## src/rtl/alu_pkg.sv

```systemverilog
// Shared constants and Booth radix-4 digit decoding for the 8-bit ALU datapath.
package alu_pkg;

  localparam int ALU_WIDTH  = 8;
  localparam int PROD_WIDTH = 16;

  typedef enum logic [2:0] {
    ZERO = 3'd0,
    POS1 = 3'd1,
    POS2 = 3'd2,
    NEG1 = 3'd3,
    NEG2 = 3'd4
  } booth_digit_t;

  // Window is {b[2i+1], b[2i], b[2i-1]}; 3'b111 is -0 and maps to ZERO.
  function automatic booth_digit_t booth_decode(input logic [2:0] win);
    booth_digit_t d;
    case (win)
      3'b001, 3'b010: d = POS1;
      3'b011:         d = POS2;
      3'b100:         d = NEG2;
      3'b101, 3'b110: d = NEG1;
      default:        d = ZERO;
    endcase
    return d;
  endfunction

endpackage

```

## src/rtl/booth_pp_gen.sv

```systemverilog
// One Booth radix-4 partial product: 16-bit sign-extended 0/+-A/+-2A, with
// negation left as one's complement plus a separate correction bit.
module booth_pp_gen
  import alu_pkg::*;
(
  input  logic [2:0]            win_i,
  input  logic [ALU_WIDTH-1:0]  a_i,
  output logic [PROD_WIDTH-1:0] pp_o,
  output logic                  neg_o
);

  logic [PROD_WIDTH-1:0] a_ext;
  logic [PROD_WIDTH-1:0] a_x2;
  booth_digit_t          digit;

  // Doubling after sign extension keeps the full 9-bit value (-128 -> -256).
  assign a_ext = {{(PROD_WIDTH-ALU_WIDTH){a_i[ALU_WIDTH-1]}}, a_i};
  assign a_x2  = {a_ext[PROD_WIDTH-2:0], 1'b0};
  assign digit = booth_decode(win_i);

  always_comb begin
    pp_o  = '0;
    neg_o = 1'b0;
    case (digit)
      POS1: pp_o = a_ext;
      POS2: pp_o = a_x2;
      NEG1: begin
        pp_o  = ~a_ext;
        neg_o = 1'b1;
      end
      NEG2: begin
        pp_o  = ~a_x2;
        neg_o = 1'b1;
      end
      default: pp_o = '0;
    endcase
  end

endmodule

```

## src/rtl/signed_multiplier.sv

```systemverilog
// Two-stage pipelined 8x8 signed multiplier: operand register, then Booth
// radix-4 partial-product sum registered into Product.
module signed_multiplier
  import alu_pkg::*;
#(
  parameter int WIDTH = ALU_WIDTH
) (
  input  logic               clk,
  input  logic               rst_n,
  input  logic               in_valid,
  input  logic [WIDTH-1:0]   A,
  input  logic [WIDTH-1:0]   B,
  output logic               out_valid,
  output logic [2*WIDTH-1:0] Product
);

  localparam int NDIG = WIDTH / 2;

  logic [WIDTH-1:0]   a_q, b_q;
  logic               v_q;
  logic [2*WIDTH-1:0] product_q, product_d;
  logic               out_valid_q;

  logic [WIDTH:0]     b_ext;
  logic [2*WIDTH-1:0] pp  [NDIG];
  logic               neg [NDIG];

  always_ff @(posedge clk or negedge rst_n) begin
    if (!rst_n) begin
      a_q <= '0;
      b_q <= '0;
      v_q <= 1'b0;
    end else begin
      a_q <= A;
      b_q <= B;
      v_q <= in_valid;
    end
  end

  assign b_ext = {b_q, 1'b0};

  for (genvar gi = 0; gi < NDIG; gi++) begin : g_pp
    booth_pp_gen u_pp (
      .win_i (b_ext[2*gi+2 -: 3]),
      .a_i   (a_q),
      .pp_o  (pp[gi]),
      .neg_o (neg[gi])
    );
  end

  // Correction bits complete the two's-complement negation at each digit's weight.
  always_comb begin
    product_d = '0;
    for (int i = 0; i < NDIG; i++) begin
      product_d = product_d + (pp[i] << (2*i));
      product_d = product_d + ((2*WIDTH)'(neg[i]) << (2*i));
    end
  end

  always_ff @(posedge clk or negedge rst_n) begin
    if (!rst_n) begin
      product_q   <= '0;
      out_valid_q <= 1'b0;
    end else begin
      product_q   <= product_d;
      out_valid_q <= v_q;
    end
  end

  assign Product   = product_q;
  assign out_valid = out_valid_q;

endmodule

```

## config.mk

```make
export PLATFORM = ihp-sg13g2
export DESIGN_NAME = signed_multiplier
export DESIGN_NICKNAME = d
export VERILOG_FILES = /design/src/rtl/alu_pkg.sv /design/src/rtl/booth_pp_gen.sv /design/src/rtl/signed_multiplier.sv
export SDC_FILE = /design/constraint.sdc
export NUM_CORES = 1
export LEC_CHECK = 0
export ABC_AREA = 0
export BUFFER_PORTS_ARGS = -buffer_cell sg13g2_buf_2
export CORE_ASPECT_RATIO = 0.6
export CORE_UTILIZATION = 55
export CTS_CLUSTER_SIZE = 4
export DETAILED_ROUTE_END_ITERATION = 8
export GPL_TIMING_DRIVEN = 1
export PLACE_DENSITY = 0.74
export REMOVE_ABC_BUFFERS = 1
export SLEW_MARGIN = 0
export SYNTH_ARGS = -nofsm -noshare
export SYNTH_HDL_FRONTEND = slang
export SYNTH_HIERARCHICAL = 1
export SYNTH_SLANG_ARGS = --single-unit
```

## constraint.sdc

```tcl
create_clock -name clk -period 2.8 [get_ports clk]
set_input_delay 0 -clock clk [delete_from_list [all_inputs] [get_ports clk]]
set_output_delay 0 -clock clk [all_outputs]
set_load 0.02 [all_outputs]
```

==> results of run 1 <==
[layer usage]
layer	share of wire [%]	vias to the layer above
Metal1	-	2207
Metal2	47	1932
Metal3	48	154
Metal4	4.4	3
Metal5	0.27	-
[metrics by stage]
stage               setup TNS [ns]  area [um2]
finish                           0        8260
global route                -0.183        8260
CTS                              0        8000
detailed placement               0        7460
global placement                 0        7460
floorplan                        0        6830
[report_power, final]
part           switching [mW]  internal, mW  total [mW]
Combinational           0.658         0.514        1.17
Clock                   0.159         0.242       0.402
Sequential             0.0265         0.814       0.840
Total                   0.844          1.57        2.41
[timing repair]
action / CTS / global route
setup buffers: 2 / 30
resized for setup: 0 / 14
setup endpoints to repair: 3 / 6
pin swaps: 0 / 21
endpoints found under the hold margin: 17 / 0
hold buffers: 17 / 0
[cells in the final DEF (no fill, tap or decap), drive strengths merged, types with 21 or more instances in the layout]
| cell type | n |
|---|---|
| nor2b | 60 |
| nand2 | 35 |
| a21o | 25 |
| xnor2 | 64 |
| dfrbpq | 34 |
| o21ai | 59 |
| nor2 | 51 |
| a21oi | 35 |
| a22oi | 37 |
| buf | 116 |
| inv | 21 |
[state kept, by name, summed over array words and instances, names as in the netlist]
register / cells
v_q: 1
a_q: 8
Product: 16
b_q: 8
out_valid: 1
[critical path, cell delays in order (launching register included)]
cell and delay (ns):
dfrbpq_1 0.25, buf_2 0.16, nor2b_1 0.14, nor2_1 0.06, o21ai_1 0.21, xor2_1 0.18, xnor2_1 0.19, nand3_1 0.13
a221oi_1 0.27, nor2_1 0.14, a221oi_1 0.29, or3_1 0.19, nand2_1 0.09, a221oi_1 0.17, xnor2_1 0.12
[cell type report]
cell class | count | area [um2]
tie cells | 4 | 29.0
clock buffers | 9 | 212
repair buffers | 124 | 1160
inverters | 15 | 81.6
fillers | 653 | 4550
multi-input cells | 483 | 5080
flip-flops and latches | 34 | 1670
clock inverters | 6 | 32.7
[final timing paths]
kind                        start           to  slack (ns)  depth (start not counted)
max in group asynchronous   rst_n  Product[11]        2.24                          3
setup reg to reg           b_q[5]  Product[14]        0.11                         14
hold reg to reg               v_q    out_valid        0.19                          0
setup / recovery           b_q[5]  Product[14]        0.11                         14
hold / removal                v_q    out_valid        0.19                          0
min in group asynchronous   rst_n       b_q[2]        0.22                          2
==> reports/qor.txt, run 1 <==
status = finished clean
Die Width = 183 um
Metal2 Use GR = 19.9%
Starting Density = 56.5%
Worst-path clk slew = 0.03 ns
DRC viols = 0
clock latency on the worst-skew pair = 0.17 ns
vias per cell = 6.36
grt Metal3 use = 15.5%
WS Path Type = flip-flop to flip-flop
Detailed Route Iter0 Violations = 247
final cell count without fillers = 675
min Tclk post-route = 2.69 ns
Metal2 wire length = 7.21 mm
# port buffers = 35
Pre-antenna DRT Iters = 4
startpoint types = flip-flop
Final Cycle Share = 95.9%
Row Count = 23
Metal3 WL = 7.35 mm
Nets = 690
peak supply drop = 7180 uV
routability congestion estimate = 0.512
clk sink count = 34
GRT Max-Usage Layer = Metal2
fraction of layout cells with a size suffix above 1 = 11.7%
Root Buffer = buf_8
Remaining Overflow, GRT = 0
final setup vio count = 0
Worst Hold Margin = 0.192 ns
Inst Count DP = 611
synthesized cell area = 7230 um2
num ports = 36
critical path required time = 2.84 ns
htree depth = 3
clk_skew = 0.00589 ns
P_leak = 337 nW
area delta synth->final = 14.2%
Hold WC Path Type = flip-flop to flip-flop
Routed Wire Length = 15.3 mm
Yosys Warn Count = 7
pre-CTS setup slack = 0.00730 ns
detailed placement HPWL = 11.6 mm
first-pass GRT wire length = 23.9 mm
Max Cap Violations = 0
Die H = 124 um
Max-slew headroom = 85.4%
average wire per standard cell = 22.6 um
total power = 2.41 mW
final core occ = 64.5%
routed wl Metal4 = 679 um
Metal4 Use GR = 0.139%
Worst Path Max Fanout = 8
All-Layer GR Usage = 8.78%
CP endpoint kind = flip-flop
WP data arrival = 2.73 ns
final setup margin = 0.115 ns
final slew viol count = 0
initial antenna violation count = 0
Die ar. = 22700 um2
largest net degree at the start of global routing = 10
Well Taps = 0
Worst-Margin Slew = 0.367 ns
Core Footprint = 12800 um2
max-fanout violation count = 0
total CTS buffers = 9
via count = 4296
post-synthesis instance total = 566
# diodes = 0
syn_area_per_cell = 12.8 um2
Max Clk Rate = 372 MHz
final hold violation count = 0
PwrDens = 292 nW/um2
clk buf depth = 2
Final ANT Viol Nets = 0
vias in the first global route = 4169
CTS tree = done
Note: power is estimated with default switching activity, not from simulation.
==> run 2, diff against run 1 <==
--- a/config.mk
+++ b/config.mk
@@ -5,14 +5,14 @@
 export SDC_FILE = /design/constraint.sdc
 export NUM_CORES = 1
 export LEC_CHECK = 0
-export ABC_AREA = 0
+export ABC_AREA = 1
 export BUFFER_PORTS_ARGS = -buffer_cell sg13g2_buf_2
 export CORE_ASPECT_RATIO = 0.6
 export CORE_UTILIZATION = 55
 export CTS_CLUSTER_SIZE = 4
 export DETAILED_ROUTE_END_ITERATION = 8
 export GPL_TIMING_DRIVEN = 1
-export PLACE_DENSITY = 0.74
+export PLACE_DENSITY = 0.78
 export REMOVE_ABC_BUFFERS = 1
 export SLEW_MARGIN = 0
 export SYNTH_ARGS = -nofsm -noshare
==> constraint.sdc (replaced) <==
create_clock -name clk -period 2.3 [get_ports clk]
set_input_delay 0 -clock clk [delete_from_list [all_inputs] [get_ports clk]]
set_output_delay 0 -clock clk [all_outputs]
set_load 0.02 [all_outputs]
==> reports/qor.txt, run 2 <==
status = complete, but fails checks
final setup vio count = 8 (+8)
Routed Wire Length = 14.3 mm (-6.7%)
startpoint types = flip-flop
commonest non-fill, non-tap cell in the layout = nand2_1
Inst Count DP = 671 (+9.8%)
peak supply drop = 5320 uV (-26%)
WP data arrival = 2.64 ns (-0.09 ns)
num ports = 36 (unchanged)
min Tclk post-route = 2.53 ns (-0.157 ns)
final setup margin = -0.228 ns (-0.343 ns)
CP endpoint kind = flip-flop
Max Clk Rate = 395 MHz (+6.2%)
CTS tree = done
final hold violation count = 0 (unchanged)
Starting Density = 57.7% (+1.2 points)
clk_skew = 0.0107 ns (+0.00481 ns)
Well Taps = 0 (unchanged)
Die H = 118 um (-4.6%)
fraction of layout cells with a size suffix above 1 = 18.9% (+7.2 points)
design area = 8260 um2 (about the same)
pre-CTS setup slack = -0.209 ns (-0.216 ns)
Pre-antenna DRT Iters = 5 (+1)
Nets = 767 (+11%)
CP top delay family = simple AND/OR/NAND/NOR gates
clock latency on the worst-skew pair = 0.23 ns (+0.06 ns)
# diodes = 0 (unchanged)
CP Launch Point = b_q[3]
Row Count = 21 (-8.7%)
max-fanout violation count = 0 (unchanged)
Detailed Route Iter0 Violations = 352 (+43%)
crit-path max cell delay = 0.22 ns (-0.07 ns)
vias in the first global route = 3954 (-5.2%)
average wire per standard cell = 19.0 um (-16%)
area delta synth->final = 30.4%
Max-slew headroom = 89.2% (+3.9 points)
Worst-path clk slew = 0.05 ns (+0.02 ns)
clk buf depth = 2 (unchanged)
Hold WC Path Type = input pin to async pin
Final ANT Viol Nets = 0 (unchanged)
largest net degree at the start of global routing = 9 (-1)
clk sink count = 34 (unchanged)
P_leak = 223 nW (-34%)
vias per cell = 5.63 (-12%)
DP Area = 7320 um2 (-1.9%)
synthesized cell area = 6330 um2 (-12%)
Worst Hold Margin = 0.0124 ns (-0.179 ns)
crit-path most repeated cell = nand2_2
Die ar. = 20500 um2 (-9.6%)
Worst Path Buf+Inv = 5 (+4)
total power = 2.99 mW (+24%)
WS Path Type = flip-flop to flip-flop
failing checks = negative setup slack
# port buffers = 35 (unchanged)
Yosys Warn Count = 7 (unchanged)
Final Cycle Share = 110% (+14 points)
Metal3 WL = 5.76 mm (-22%)
max FFs per register = 16 (unchanged)
detailed placement HPWL = 10.5 mm (-9.5%)
Fin Setup TNS = -1.16 ns (-1.16 ns)
Core Footprint = 11000 um2 (-14%)
htree depth = 3 (unchanged)
routability congestion estimate = 0.486 (-5.0%)
syn_area_per_cell = 11.5 um2 (-10%)
worst r2r src = b_q[3]
Worst Path Max Fanout = 5 (-3)
first-pass GRT wire length = 23.3 mm (-2.5%)
most frequent cells in the layout = 124 x nand2_1, 121 x buf_1, 115 x nand3_1
post-synthesis instance total = 551 (-2.7%)
Metal2 wire length = 7.31 mm (+1.3%)
routed wl Metal4 = 1.17 mm (+72%)
critical path required time = 2.41 ns (-0.43 ns)
via count = 4230 (-1.5%)
initial antenna violation count = 0 (unchanged)
Max Cap Violations = 0 (unchanged)
Worst-Margin Slew = 0.270 ns (-0.0966 ns)
DRC viols = 0 (unchanged)
total CTS buffers = 9 (unchanged)
All-Layer GR Usage = 9.59% (+0.81 points)
final slew viol count = 0 (unchanged)
Die Width = 174 um (-5.2%)
final cell count without fillers = 752 (+11%)
crit path max-delay cell type = dfrbpq_2
PwrDens = 362 nW/um2 (+24%)
final core occ = 75.2% (+11 points)
Root Buffer = buf_4
RSZ-0062 raised after global routing = true
Remaining Overflow, GRT = 0 (unchanged)
[run 2: cell count changes in the layout (fill, tap and decap cells not counted), moves of 40 or more]
cell,before,now
nor2_1,47,7
o21ai_1,59,6
nand2_1,33,124
buf_1,58,121
inv_1,21,61
nor2b_1,60,15
nand3_1,12,115
[run 2: area by class of cell]
type / count / area [um2]
Inverter: 66 / 397
Fill cell: 540 / 2720
Clock inverter: 6 / 32.7
Tie cell: 4 / 29.0
Sequential cell: 34 / 1670
Timing Repair Buffer: 199 / 1770
Multi-Input combinational cell: 434 / 4220
Clock buffer: 9 / 131
[run 2: worst paths after layout]
path                               endpoint  slack [ns]  cells past startpoint
worst min-delay path            Product[15]        0.01                      1
worst max-delay path            Product[14]       -0.23                     31
min in group clk                  out_valid        0.20                      0
worst max register to register  Product[14]       -0.23                     31
max in group asynchronous        Product[0]        1.73                      3
worst min register to register    out_valid        0.20                      0
[run 2: per-layer routing]
| layer | GRT usage [%] | vias to the layer above | share of wire [%] |
|---|---|---|---|
| Metal3 | 13.8 | 222 | 40 |
| Metal5 | 0 | - | 0.20 |
| Metal1 | - | 2163 | - |
| Metal4 | 0.407 | 6 | 8.2 |
| Metal2 | 25.8 | 1839 | 51 |
[run 2: repair_timing]
| action | CTS | global route |
|---|---|---|
| setup buffers | 47 | 16 |
| endpoints found under the setup margin | 6 | 9 |
| hold buffers | 17 | 0 |
| pin swaps | 26 | 28 |
| resized for setup | 12 | 23 |
| endpoints found under the hold margin | 17 | 0 |
[run 2: report_power, final]
group | internal, mW | switching [mW]
clock | 0.151 | 0.160
sequential | 1.01 | 0.0369
combinational | 0.775 | 0.854
==> run 3, diff against run 2 <==
--- a/config.mk
+++ b/config.mk
@@ -5,15 +5,15 @@
 export SDC_FILE = /design/constraint.sdc
 export NUM_CORES = 1
 export LEC_CHECK = 0
-export ABC_AREA = 1
 export BUFFER_PORTS_ARGS = -buffer_cell sg13g2_buf_2
 export CORE_ASPECT_RATIO = 0.6
 export CORE_UTILIZATION = 55
 export CTS_CLUSTER_SIZE = 4
 export DETAILED_ROUTE_END_ITERATION = 8
 export GPL_TIMING_DRIVEN = 1
-export PLACE_DENSITY = 0.78
+export PLACE_DENSITY = 0.77
 export REMOVE_ABC_BUFFERS = 1
+export SETUP_SLACK_MARGIN = 0.02
 export SLEW_MARGIN = 0
 export SYNTH_ARGS = -nofsm -noshare
 export SYNTH_HDL_FRONTEND = slang
==> reports/qor.txt, run 3 (synthesis gave the netlist of run 1 again) <==
status = complete, but fails checks
failing checks = negative setup slack
most frequent cells in the layout = 168 x buf_1, 70 x buf_2, 64 x xnor2_1
startpoint types = flip-flop
P_leak = 279 nW (+25%)
minimum setup slack among reg-to-reg paths = -0.21 ns (+0.02 ns)
final setup margin = -0.206 ns (+0.0223 ns)
CP Launch Point = b_q[3]
Well Taps = 0 (unchanged)
max-fanout violation count = 0 (unchanged)
largest net degree at the start of global routing = 10 (+1)
Nets = 831 (+8.3%)
min Tclk post-route = 2.51 ns (-0.0223 ns)
max FFs per register = 16 (unchanged)
fraction of layout cells with a size suffix above 1 = 15.9% (-3.0 points)
CP top delay family = compound AO/OA/AOI/OAI gates
Worst Hold Margin = 0.0818 ns (+0.0693 ns)
commonest non-fill, non-tap cell in the layout = buf_1
Worst Path Buf+Inv = 3 (-2)
Max Clk Rate = 399 MHz (+0.89%)
final slew viol count = 0 (unchanged)
Die H = 124 um (+4.9%)
Detailed Route Iter0 Violations = 384 (+9.1%)
Hold WC Path Type = input pin to async pin
routability congestion estimate = 0.510 (+4.9%)
clk_skew = 0.00829 ns (-0.00241 ns)
num ports = 36 (unchanged)
CP endpoint kind = flip-flop
first-pass GRT wire length = 27.6 mm (+18%)
Max-slew headroom = 87.6% (-1.6 points)
cells along the critical path = xnor2_1 -> buf_2 -> buf_1 -> o21ai_1 -> a21o_1 -> a21o_1 -> a21oi_1 -> or3_1 -> a221oi_1 -> a221oi_1 -> buf_1 -> nor2_1 -> o21ai_1 -> a221oi_1 -> xnor2_1
Root Buffer = buf_8
area delta synth->final = 31.7%
Die ar. = 22700 um2 (+11%)
Pre-antenna DRT Iters = 4 (-1)
final hold violation count = 0 (unchanged)
vias in the first global route = 4715 (+19%)
Final ANT Viol Nets = 0 (unchanged)
clock latency on the worst-skew pair = 0.18 ns (-0.05 ns)
via count = 4918 (+16%)
# port buffers = 35 (unchanged)
DRC viols = 0 (unchanged)
vias per cell = 6.03 (+7.1%)
clk sink count = 34 (unchanged)
Routed Wire Length = 17.3 mm (+21%)
pre-CTS setup slack = -0.163 ns (+0.0458 ns)
Row Count = 23 (+9.5%)
crit-path max cell delay = 0.23 ns (about the same)
# diodes = 0 (unchanged)
reg2reg end = Product[14]
Fin Setup TNS = -0.504 ns (+0.659 ns)
crit-path most repeated cell = a221oi_1
peak supply drop = 5920 uV (+11%)
critical path required time = 2.34 ns (-0.07 ns)
WP data arrival = 2.55 ns (-0.09 ns)
final setup vio count = 4 (-4)
CTS tree = done
CP Depth = 15 (-52%)
Starting Density = 56.5% (-1.2 points)
clk buf depth = 2 (unchanged)
All-Layer GR Usage = 10.1% (+0.53 points)
PwrDens = 333 nW/um2 (-7.9%)
initial antenna violation count = 0 (unchanged)
Worst-Margin Slew = 0.311 ns (+0.0405 ns)
worst r2r src = b_q[3]
Worst Path Max Fanout = 8 (+3)
htree depth = 3 (unchanged)
total CTS buffers = 9 (unchanged)
Worst Reg-to-Reg Cells = 15 (-52%)
final core occ = 74.4% (-0.88 points)
Final Cycle Share = 109% (-0.97 points)
detailed placement HPWL = 12.9 mm (+23%)
DP Area = 8380 um2 (+15%)
Remaining Overflow, GRT = 0 (unchanged)
Die Width = 183 um (+5.5%)
design area = 9530 um2 (+15%)
Max Cap Violations = 0 (unchanged)
crit path max-delay cell type = o21ai_1
WS Path Type = flip-flop to flip-flop
Worst Setup EP = Product[14]
RSZ-0062 raised after global routing = true
Core Footprint = 12800 um2 (+17%)
average wire per standard cell = 21.2 um (+12%)
Worst-path clk slew = 0.03 ns (-0.02 ns)
-- run 3: timing repair --
| item | 4_1_cts | 5_1_grt |
|---|---|---|
| setup buffers | 39 | 19 |
| hold buffers | 17 | 0 |
| pin swaps | 57 | 30 |
| endpoints found under the setup margin | 6 | 8 |
| gates resized for setup | 41 | 12 |
| endpoints found under the hold margin | 17 | 0 |
-- run 3: worst reg2reg max path: cells and delay by family, from the launching register on --
family / cells / stage delay (ns)
xor+xnor: 2 / 0.25
flops: 1 / 0.22
compound gates: 8 / 1.32
buf+inv: 3 / 0.31
simple gates: 2 / 0.28
-- run 3: worst min-delay path by stage --
stage | slack, ns | depth (start not counted) | end
2_1_floorplan | 0.03 | 0 | a_q[0]
3_3_place_gp | 0.09 | 1 | a_q[3]
3_5_place_dp | 0.09 | 1 | b_q[5]
4_1_cts | 0.09 | 1 | Product[15]
5_1_grt | 0.08 | 1 | Product[15]
6_report | 0.08 | 1 | Product[15]
-- run 3: final cells by class --
type                            instances  area (um2)
Timing Repair Buffer                  265        2350
Inverter                               15        81.6
Sequential cell                        34        1680
Clock inverter                          6        32.7
Clock buffer                            9         212
Multi-Input combinational cell        483        5130
Tie cell                                4        29.0
Fill cell                             571        3290
-- run 3: where the power goes --
part	switching [mW]	internal, mW
clock network	0.182	0.295
registers	0.0315	0.994
logic	0.880	0.792
total	1.09	2.08
-- run 3: per-stage QoR --
step	instances	total power [mW]
global placement	729	2.44
floorplan	536	2.02
CTS	799	3.11
detailed placement	729	2.51
finish	816	3.17
global route	816	3.38
-- run 3: routing by layer --
layer	wire, um	global-route usage (%)	up-vias
Metal2	8860	25.9	2198
Metal5	6	0	-
Metal4	1060	0.159	2
Metal3	7340	15.6	222
Metal1	-	-	2496
